## config.mk

```make
export PLATFORM = ihp-sg13g2
export DESIGN_NAME = ip2_test3_result_fifo
export DESIGN_NICKNAME = d
export VERILOG_FILES = /design/src/rtl/ip2_test3_result_fifo.sv
export SDC_FILE = /design/constraint.sdc
export NUM_CORES = 1
export LEC_CHECK = 0
export ABC_CLOCK_PERIOD_IN_PS = 3800
export BUFFER_PORTS_ARGS = -buffer_cell sg13g2_buf_2
export CORE_ASPECT_RATIO = 1.75
export CORE_MARGIN = 25
export CORE_UTILIZATION = 50
export DETAILED_ROUTE_END_ITERATION = 6
export GPL_TIMING_DRIVEN = 0
export PLACE_DENSITY = 0.71
export SYNTH_ARGS = -nofsm -noshare
export SYNTH_HDL_FRONTEND = slang
export SYNTH_SLANG_ARGS = --single-unit
```

## constraint.sdc

```tcl
create_clock -name clk -period 3.8 [get_ports clk]
set_input_delay 0.38 -clock clk [delete_from_list [all_inputs] [get_ports clk]]
set_output_delay 0.38 -clock clk [all_outputs]
set_load 0.1 [all_outputs]
```

## src/rtl/ip2_test3_result_fifo.sv

```systemverilog
// ip2_test3_result_fifo: snapshots test3 DNN outputs on each done rising edge into a show-ahead FIFO with optional masked compare
// Ports: clk/reset (async, active high), enable (capture enable), clear (sync flush),
//   sm_test3_i_status_done / sm_test3_i_dnn_output_0/1 (test3 state machine results),
//   expected_0/1 + compare_mask (compare patterns), rd_en (pop), rd_data_0/1 + rd_match (head entry),
//   fifo_empty/fifo_full/fifo_count (status), overflow (sticky drop flag), run_cnt/mismatch_cnt (saturating).
// Optional feature: define IP2_TEST3_RESULT_COMPARE_EN to build the comparator; otherwise every capture matches.
module ip2_test3_result_fifo #(
  parameter int DEPTH = 8,
  parameter int CNT_W = 16
) (
  input  logic                     clk,
  input  logic                     reset,
  input  logic                     enable,
  input  logic                     clear,
  input  logic                     sm_test3_i_status_done,
  input  logic [47:0]              sm_test3_i_dnn_output_0,
  input  logic [47:0]              sm_test3_i_dnn_output_1,
  input  logic [47:0]              expected_0,
  input  logic [47:0]              expected_1,
  input  logic [47:0]              compare_mask,
  input  logic                     rd_en,
  output logic [47:0]              rd_data_0,
  output logic [47:0]              rd_data_1,
  output logic                     rd_match,
  output logic                     fifo_empty,
  output logic                     fifo_full,
  output logic [$clog2(DEPTH):0]   fifo_count,
  output logic                     overflow,
  output logic [CNT_W-1:0]         run_cnt,
  output logic [CNT_W-1:0]         mismatch_cnt
);
  localparam int AW = $clog2(DEPTH);
  logic             done_q, s1_valid_q, s1_match_q, ovf_q, ovf_d;
  logic [47:0]      s1_d0_q, s1_d1_q;
  logic [AW-1:0]    wr_ptr_q, rd_ptr_q;
  logic [AW:0]      count_q, count_d;
  logic [CNT_W-1:0] run_q, run_d, mis_q, mis_d;
  logic [96:0]      mem_q [DEPTH];
  logic [96:0]      head;
  logic             cap, match, push, pop;
  assign cap = sm_test3_i_status_done & ~done_q & enable;
`ifdef IP2_TEST3_RESULT_COMPARE_EN
  assign match = ~|((sm_test3_i_dnn_output_0 ^ expected_0) & compare_mask) &
                 ~|((sm_test3_i_dnn_output_1 ^ expected_1) & compare_mask);
`else
  logic unused_cmp;
  assign unused_cmp = ^{expected_0, expected_1, compare_mask};
  assign match = 1'b1;
`endif
  assign fifo_empty = count_q == '0;
  assign fifo_full  = count_q == (AW+1)'(DEPTH);
  assign pop  = rd_en & ~fifo_empty;
  // A pop in the same cycle frees a slot, so a full FIFO can still accept the push.
  assign push = s1_valid_q & (~fifo_full | pop);
  always_comb begin
    count_d = count_q + (AW+1)'(push) - (AW+1)'(pop);
    run_d   = (s1_valid_q & ~&run_q) ? run_q + 1'b1 : run_q;
    mis_d   = (s1_valid_q & ~s1_match_q & ~&mis_q) ? mis_q + 1'b1 : mis_q;
    ovf_d   = ovf_q | (s1_valid_q & ~push);
  end
  always_ff @(posedge clk or posedge reset)
    if (reset) begin
      done_q     <= 1'b0;
      s1_valid_q <= 1'b0;
      s1_match_q <= 1'b0;
      s1_d0_q    <= '0;
      s1_d1_q    <= '0;
      wr_ptr_q   <= '0;
      rd_ptr_q   <= '0;
      count_q    <= '0;
      run_q      <= '0;
      mis_q      <= '0;
      ovf_q      <= 1'b0;
    end else begin
      done_q <= sm_test3_i_status_done;
      if (clear) begin
        s1_valid_q <= 1'b0;
        wr_ptr_q   <= '0;
        rd_ptr_q   <= '0;
        count_q    <= '0;
        run_q      <= '0;
        mis_q      <= '0;
        ovf_q      <= 1'b0;
      end else begin
        s1_valid_q <= cap;
        if (cap) begin
          s1_d0_q    <= sm_test3_i_dnn_output_0;
          s1_d1_q    <= sm_test3_i_dnn_output_1;
          s1_match_q <= match;
        end
        if (push) wr_ptr_q <= wr_ptr_q + 1'b1;
        if (pop) rd_ptr_q <= rd_ptr_q + 1'b1;
        count_q <= count_d;
        run_q   <= run_d;
        mis_q   <= mis_d;
        ovf_q   <= ovf_d;
      end
    end
  always_ff @(posedge clk)
    if (push & ~clear & ~reset) mem_q[wr_ptr_q] <= {s1_d0_q, s1_d1_q, s1_match_q};
  assign head         = mem_q[rd_ptr_q];
  assign rd_data_0    = fifo_empty ? '0 : head[96:49];
  assign rd_data_1    = fifo_empty ? '0 : head[48:1];
  assign rd_match     = ~fifo_empty & head[0];
  assign fifo_count   = count_q;
  assign overflow     = ovf_q;
  assign run_cnt      = run_q;
  assign mismatch_cnt = mis_q;
endmodule
```

==> flow_summary.ini, run 1 <==
[worst_setup_path]
worstPathArrival_ns = 2.96
crit_fanout = 8
cpMostUsedCell = buf_1
reg2regPathDepth = 11
worstSetupPathType = register to output port
critPathMaxStageDelay_ns = 0.39
r2r_setup_slack_ns = 1.32
r2r_start = fifo_count[0]
cp_slowest_cell = buf_1
start_kind = register
startpoint = fifo_count[0]
required_ns = 3.42
crit_chain = buf_8 > buf_1 > or4_1 > buf_1 > inv_1 > buf_2 > buf_1 > buf_2 > buf_1 > buf_2 > buf_1 > a21oi_1 > buf_2
worstSetupEndpointType = output port
r2r_end = mem_q[6][75]

[pwr]
p_int_uw = 21500
p_sw_frac = 0.171
p_switching_uw = 4430
vdd_drop_max_mv = 4.23
p_comb_frac = 0.083
p_per_area_mw_per_mm2 = 274
clock_power_share = 0.384
p_seq_frac = 0.534
p_leak_uw = 4.28

[sta]
post-route-min-period_ns = 3.34
tns_ns = 0
slew_headroom = 0.773
clock_skew_ns = 0.0202
whs_ns = 0.147
fmax_mhz = 299
tightest_slew_ns = 0.570
finalSetupViolCount = 0
final_max_slew_viol_count = 0
setup_ws_ns = 0.456
fanout_violations = 1
rsz0062_at_grt = false
final-hold-violation-count = 0
min_period_over_period = 0.880

[placed_design]
gp_congestion = 0.506
placed_cell_area_mm2 = 0.0865
io_buffers = 235
dp_hpwl_um = 126000
pre_cts_ws_ns = 0.823

[clock_tree]
cts_max_level = 5
cts_tree = built
path_clk_slew_ns = 0.02
root_buffer = buf_16
numCtsBuffers = 164
tritoncts_num_sinks = 918
cts_buffer_depth = 4
clk_latency_ns = 0.42
ctsResizeCount = 0

[die]
tapCellCount = 0
row_count = 136
die_width_um = 346
dieArea_mm2 = 0.196
top_level_ports = 382
core_mm2 = 0.152
die_h_um = 568
start_util = 0.505

[global_route]
antenna_found_initial = 2
overflow = 0
grt_pass1_wl_um = 238000
grt_pass1_vias = 28000
grt_usage = 0.108
grt_max_degree = 17

[final_layout]
final_cell_mix = dfrbpq_1, mux2_1, tiehi, buf_1, buf_2
diodes = 0
syn_to_final_growth_pct = 23.4
final_common_cell = dfrbpq_1
post-route-cell-area_mm2 = 0.0946
drive_above_1_share = 0.128
nFillCells = 6960
nets = 4550
fin_util = 0.623

[route]
viasPerCell = 6.07
vias = 26200
postRouteAntennaNets = 0
drt-total-wl_um = 165000
post-route-drc-count = 0
first_pass_iters = 5
routedWlPerCell_um = 38.3
drt_iter0_markers = 1449

[run_status]
outcome = complete, but fails checks
violations = fanout limit

[worst_hold_path]
hold_start = sm_test3_i_dnn_output_0[14]
whs_endpoint = s1_d0_q[14]
holdPathStages = 2
hp-class = input port to register

[synthesis]
yosysWarningCount = 1
synth-main-ff-cell = dfrbpq_1
yosysSeqAreaShare = 0.587
ys_seq_elements = 918
netlist_instances = 2833
syn_area_per_cell_um2 = 27.1
yosysUniqueCellTypes = 34
syn_area_mm2 = 0.0766

[flow_run]
cap_violations = 0
==> layout make-up <==
type / count / area, um2 / area share
buffer: 324 / 3700 / 0.0391
clock buffer: 177 / 8030 / 0.0849
clock inverter: 1 / 7.26 / 0.0000767
inverter: 18 / 98.0 / 0.00104
multi-input combinational: 1572 / 27900 / 0.295
sequential: 918 / 45000 / 0.475
tie: 776 / 5630 / 0.0595
timing repair buffer: 530 / 4280 / 0.0453
==> logic make-up after synthesis <==
family,count (synthesis),synth area share
flops,918,0.587
other cells,1,0.0000947
xor+xnor,3,0.000568
simple gates,349,0.0405
compound gates,144,0.0173
mux,1076,0.305
buf+inv,342,0.0496
==> per-layer routing <==
layer | vias to the layer above | track usage | routed length (um) | share of wire
Metal4 | 0 | 0.00210 | 3110 | 0.019
Metal5 | - | 0 | 0 | 0
Metal2 | 12500 | 0.282 | 93000 | 0.56
Metal1 | 13400 | - | - | -
Metal3 | 369 | 0.162 | 69000 | 0.42
==> how the worst max path moves through the flow <==
stage	endpoint	cells after the start	slack [ns]
floorplan	done_q	1	0.79
global placement	s1_d1_q[23]	2	-1.37
detailed placement	s1_d0_q[10]	10	0.82
CTS	rd_data_1[22]	13	0.36
global route	rd_data_1[22]	13	0.18
finish	rd_data_1[26]	13	0.46
==> state kept, by name, indices dropped and copies added, names as in the netlist <==
register	flops
mem_q	776
s1_d0_q	48
s1_d1_q	48
mismatch_cnt	16
run_cnt	16
fifo_count	4
rd_ptr_q	3
wr_ptr_q	3
done_q	1
overflow	1
s1_match_q	1
s1_valid_q	1
==> per-stage QoR <==
stage | total power [uW] | cells
CTS | 25900 | 4316
floorplan | 15400 | 3608
global route | 26500 | 4316
global placement | 15900 | 3843
finish | 25900 | 4316
detailed placement | 16000 | 4137
==> repair_timing <==
action / in CTS / in global routing
hold buffers: 1 / 0
setup buffers: 0 / 0
hold endpoints to repair: 1 / 0
==> worst max-delay path, delay by kind of cell, from the launching register on <==
| family | cells | cell delay (ns) |
|---|---|---|
| buf+inv | 11 | 2.05 |
| simple gates | 1 | 0.21 |
| flops | 1 | 0.19 |
| compound gates | 1 | 0.10 |
==> power by group through the flow <==
stage / Clock (uW) / Sequential, uW / Combinational, uW
finish: 9940 / 13800 / 2140
global route: 10300 / 13800 / 2320
CTS: 9950 / 13800 / 2140
detailed placement: 0 / 13900 / 2130
global placement: 0 / 13900 / 1950
floorplan: 0 / 13900 / 1520
==> synth_stat cells (all sizes together), types with 4 or more instances <==
cell,count,area share
dfrbpq,918,0.59
nand2b,106,0.013
nand4,9,0.0013
inv,18,0.0013
nand3,21,0.0025
o21ai,13,0.0015
mux2,882,0.21
a21oi,127,0.015
mux4,194,0.096
buf,324,0.048
nor4,15,0.0028
nand2,107,0.010
nor3,22,0.0026
and3,5,0.00083
or2,5,0.00059
nor2b,15,0.0018
nor2,28,0.0027
and4,4,0.00076
Power figures use the tool's default switching activity.
==> run 2: changes to the inputs <==
--- a/config.mk
+++ b/config.mk
@@ -7,12 +7,14 @@
 export LEC_CHECK = 0
 export ABC_CLOCK_PERIOD_IN_PS = 3800
 export BUFFER_PORTS_ARGS = -buffer_cell sg13g2_buf_2
+export CAP_MARGIN = 30
 export CORE_ASPECT_RATIO = 1.75
 export CORE_MARGIN = 25
-export CORE_UTILIZATION = 50
+export CORE_UTILIZATION = 54
 export DETAILED_ROUTE_END_ITERATION = 6
 export GPL_TIMING_DRIVEN = 0
-export PLACE_DENSITY = 0.71
+export PLACE_DENSITY = 0.76
+export REMOVE_ABC_BUFFERS = 1
 export SYNTH_ARGS = -nofsm -noshare
 export SYNTH_HDL_FRONTEND = slang
 export SYNTH_SLANG_ARGS = --single-unit
==> run 2 against run 1 <==
The flow still finishes with violations (fanout limit). Global-route usage about the same. Worst setup slack improved by 0.16 ns. Utilization increased by 2.9 points. Cell count decreased by 4.9%. Final area decreased by 3.0%. Critical path type unchanged.
==> flow_summary.ini, run 2 (same netlist as run 1, synthesis figures left out) <==
[route]
drt-total-wl_um = 154000
drt_iter0_markers = 1244
viasPerCell = 6.11
post-route-drc-count = 0
wl_metal2_um = 81900
first_pass_iters = 5
wl_metal3_um = 70000
routedWlPerCell_um = 37.6
postRouteAntennaNets = 0
highest_layer = Metal5
vias = 25100
route.metal4.wl_um = 2370

[clock_tree]
cts_max_level = 5
cts_tree = built
numCtsBuffers = 164
clk_latency_ns = 0.42
post-cts-setup-buffer-count = 0
path_clk_slew_ns = 0.02
ctsResizeCount = 0
tritoncts_num_sinks = 918
cts_buffer_depth = 4
root_buffer = buf_16
cts_hold_buf = 1

[worst_setup_path]
crit_buf_inv = 5
worstPathArrival_ns = 2.81
worstSetupEndpointType = output port
r2r_start = fifo_count[0]
cp_slowest_cell = buf_1
crit_fanout = 8
cpMostUsedCell = buf_1
required_ns = 3.42
critPathTopFamily = buffers and inverters
startpoint = rd_ptr_q[0]
critPathMaxStageDelay_ns = 0.47
crit_chain = buf_1 > buf_1 > buf_1 > buf_1 > mux4_1 > nand2b_1 > a21oi_1 > buf_2
worstSetupPathType = register to output port
start_kind = register

[die]
core_mm2 = 0.141
start_util = 0.545
dieArea_mm2 = 0.184
row_count = 131
die_h_um = 548
tapCellCount = 0
die_width_um = 335
top_level_ports = 382

[placed_design]
io_buffers = 237
dp_hpwl_um = 111000
gp_congestion = 0.525

[worst_hold_path]
hold_start = sm_test3_i_dnn_output_0[20]
hp-class = input port to register

[final_layout]
diodes = 0
regMostFlops = mem_q
fin_util = 0.652
drive_above_1_share = 0.103
final_cell_mix = dfrbpq_1, mux2_1, tiehi, buf_1, buf_2
largest_reg_flops = 776
final_common_cell = dfrbpq_1
syn_to_final_growth_pct = 19.7
top_regs = mem_q x776, s1_d0_q x48, s1_d1_q x48
nets = 4340

[global_route]
grt_pass1_vias = 27400
antenna_found_initial = 2
grt_usage = 0.108
overflow = 0
grt_pass1_wl_um = 225000
grt_max_degree = 17

[run_status]
violations = fanout limit
outcome = complete, but fails checks

[sta]
post-route-min-period_ns = 3.19
min_period_over_period = 0.838
clock_skew_ns = 0.0217
final_max_slew_viol_count = 0
tightest_slew_ns = 0.497
slew_headroom = 0.802
finalSetupViolCount = 0
rsz0062_at_grt = false
whs_ns = 0.147
fmax_mhz = 314
final-hold-violation-count = 0
fanout_violations = 1

[pwr]
p_per_area_mw_per_mm2 = 280
vdd_drop_max_mv = 5.21
p_leak_uw = 3.75

[flow_run]
cap_violations = 0
==> run 2: cell count changes in the layout (fill, tap and decap cells not counted) <==
cell,before,now
buf_1,483,405
buf_16,193,177
buf_2,306,237
buf_4,19,0
buf_8,29,0
dlygate4sd3_1,1,2
==> run 2: layer usage <==
layer / global-route usage / up-vias
Metal1: - / 12900
Metal2: 0.263 / 11800
Metal3: 0.176 / 309
Metal4: 0.00171 / 6
Metal5: 0 / -
==> run 2: metrics by stage <==
step / cells / total power, uW / TNS (ns) / cell area, um2 / setup WS (ns)
2_1_floorplan: 3284 / 15800 / -2137.22 / 78600 / -3.87
3_3_place_gp: 3521 / 16500 / -7144.09 / 80700 / -11.66
3_5_place_dp: 3926 / 15900 / 0 / 83700 / 0.627
4_1_cts: 4105 / 25700 / 0 / 91700 / 0.565
5_1_grt: 4106 / 26300 / 0 / 91700 / 0.461
6_report: 4106 / 25700 / 0 / 91700 / 0.614
==> run 2: area by class of cell <==
cell class                 instances  area (um2)
clock buffer                     177        8030
multi-input combinational       1572       27900
timing repair buffer             644        5120
fill                            6060       49000
sequential                       918       45000
tie                              776        5630
clock inverter                     1        7.26
inverter                          18        98.0
==> run 2: path summary, 6_finish.rpt <==
check                                     to  slack (ns)  depth (start not counted)
worst max-delay path            rd_data_1[5]        0.61                          8
worst min-delay path             s1_d0_q[20]        0.15                          2
worst max register to register  mem_q[0][64]        1.10                          9
worst min register to register      overflow        0.29                          2
max in group asynchronous             done_q        2.15                          7
min in group asynchronous        s1_d0_q[21]        0.78                          4
==> run 2: report_power, final <==
| part | switching (uW) | internal [uW] |
|---|---|---|
| clock network | 3130 | 6770 |
| logic | 1040 | 894 |
| registers | 165 | 13700 |
| total | 4340 | 21400 |
==> run 2: worst reg2reg max path: stages, from the launching register on <==
cell	delay, ns
dfrbpq_1	0.20
buf_1	0.14
nand2b_2	0.16
or4_1	0.26
nand3_1	0.13
buf_1	0.28
buf_1	0.39
buf_1	0.42
buf_1	0.38
mux2_1	0.24
==> run 3: changes to the inputs <==
--- a/config.mk
+++ b/config.mk
@@ -5,15 +5,15 @@
 export SDC_FILE = /design/constraint.sdc
 export NUM_CORES = 1
 export LEC_CHECK = 0
-export ABC_CLOCK_PERIOD_IN_PS = 3800
+export ABC_CLOCK_PERIOD_IN_PS = 2750
 export BUFFER_PORTS_ARGS = -buffer_cell sg13g2_buf_2
 export CAP_MARGIN = 30
 export CORE_ASPECT_RATIO = 1.75
 export CORE_MARGIN = 25
-export CORE_UTILIZATION = 54
+export CORE_UTILIZATION = 53
 export DETAILED_ROUTE_END_ITERATION = 6
 export GPL_TIMING_DRIVEN = 0
-export PLACE_DENSITY = 0.76
+export PLACE_DENSITY = 0.78
 export REMOVE_ABC_BUFFERS = 1
 export SYNTH_ARGS = -nofsm -noshare
 export SYNTH_HDL_FRONTEND = slang
==> constraint.sdc (replaced) <==
create_clock -name clk -period 2.75 [get_ports clk]
set_input_delay 0.275 -clock clk [delete_from_list [all_inputs] [get_ports clk]]
set_output_delay 0.275 -clock clk [all_outputs]
set_load 0.1 [all_outputs]
==> run 3 against run 2 <==
Utilization about the same. Worst setup slack got worse by 0.47 ns. Final area is 1.6% higher. First-iteration DRC count rose by 9.1%. Count of clock-buffer cells in the layout is the same. The flow still finishes with violations (fanout limit).
==> flow_summary.ini, run 3 (same netlist as run 1, synthesis figures left out) <==
[worst_setup_path]
crit_fanout = 8
required_ns = 3.04
worstSetupPathType = register to register
worstPathArrival_ns = 2.90
worstSetupEndpointType = register
start_kind = register

[sta]
slew_headroom = 0.821
setup_ws_ns = 0.142
final-hold-violation-count = 0
finalSetupViolCount = 0
whs_ns = 0.0703
final_max_slew_viol_count = 0
fmax_mhz = 383
min_period_over_period = 0.949
clock_skew_ns = 0.0140
post-route-min-period_ns = 2.61
fanout_violations = 1
tightest_slew_ns = 0.449
rsz0062_at_grt = false

[die]
die_h_um = 553
start_util = 0.536
row_count = 132
top_level_ports = 382
die_width_um = 337
tapCellCount = 0
core_mm2 = 0.143
dieArea_mm2 = 0.187

[flow_run]
cap_violations = 0

[run_status]
outcome = complete, but fails checks
violations = fanout limit

[route]
viasPerCell = 6.11
highest_layer = Metal5
drt_iter0_markers = 1357
wl_metal2_um = 83100
first_pass_iters = 5
drt-total-wl_um = 155000
wl_metal3_um = 68500
postRouteAntennaNets = 0
vias = 25600
post-route-drc-count = 0
routedWlPerCell_um = 36.9
route.metal4.wl_um = 3040

[clock_tree]
numCtsBuffers = 164
cts_max_level = 5
post-cts-setup-buffer-count = 0
path_clk_slew_ns = 0.02
clk_latency_ns = 0.41
root_buffer = buf_16
cts_tree = built
cts_buffer_depth = 4
tritoncts_num_sinks = 918

[final_layout]
post-route-cell-area_mm2 = 0.0932
regMostFlops = mem_q
final_cell_mix = dfrbpq_1, mux2_1, tiehi, buf_1, buf_2
final_common_cell = dfrbpq_1
nFillCells = 6125
largest_reg_flops = 776
top_regs = mem_q x776, s1_d0_q x48, s1_d1_q x48
nets = 4419
drive_above_1_share = 0.110
syn_to_final_growth_pct = 21.6

[pwr]
p_per_area_mw_per_mm2 = 382
power_uw = 35600
p_leak_uw = 3.83
vdd_drop_max_mv = 6.66

[global_route]
grt_pass1_wl_um = 227000
grt_max_degree = 17
grt_pass1_vias = 27800
antenna_found_initial = 0
grt_usage = 0.107
overflow = 0

[placed_design]
placed_cell_area_mm2 = 0.0836
dp_hpwl_um = 111000
io_buffers = 237
pre_cts_ws_ns = -0.344
gp_congestion = 0.534

[worst_hold_path]
hp-class = input port to register
==> run 3: power by group <==
part / internal, uW / switching (uW)
sequential: 18900 / 223
clock: 9360 / 4320
combinational: 1300 / 1450
==> run 3: per-layer routing <==
layer | track usage | up-vias
Metal4 | 0.00177 | 4
Metal2 | 0.267 | 12100
Metal1 | - | 13100
Metal3 | 0.170 | 363
Metal5 | 0 | -
==> run 3: cell type report <==
type | count | area, um2 | share of cell area
inverter | 18 | 98.0 | 0.00105
clock buffer | 177 | 8030 | 0.0862
clock inverter | 1 | 7.26 | 0.0000779
sequential | 918 | 45000 | 0.483
timing repair buffer | 723 | 6530 | 0.0701
multi-input combinational | 1572 | 27900 | 0.299
antenna | 1 | 5.44 | 0.0000584
tie | 776 | 5630 | 0.0605
==> run 3: critical path, stage by stage, from the launching register on <==
cell and delay [ns]:
dfrbpq_1 0.17, buf_1 0.15, buf_1 0.22, inv_1 0.13
buf_1 0.19, nor4_2 0.33, buf_1 0.39, buf_1 0.35
buf_1 0.33, mux2_1 0.23
==> run 3: through the flow <==
step	TNS, ns	util	cells
floorplan	-3068.92	-	3284
global placement	-8150.92	0.565	3521
detailed placement	-12.45	0.585	3925
CTS	0	0.650	4176
global route	0	0.652	4185
finish	0	0.652	4186
==> run 3: final timing paths <==
kind                       cells after the start               end                       start  slack, ns
max                                            9      mem_q[5][29]                  s1_valid_q       0.14
min                                            2        s1_d0_q[2]  sm_test3_i_dnn_output_0[2]       0.07
max reg2reg                                    9      mem_q[5][29]                  s1_valid_q       0.14
min reg2reg                                    2          overflow                    overflow       0.29
max in group asynchronous                      8  mismatch_cnt[10]                       reset       0.86
min in group asynchronous                      4       s1_d1_q[43]                       reset       0.61
==> run 3: what timing repair did <==
action,in CTS,in global routing
setup endpoints to repair,51,123
hold endpoints to repair,74,10
pin swaps,0,0
hold buffers,74,10
resized for setup,16,28
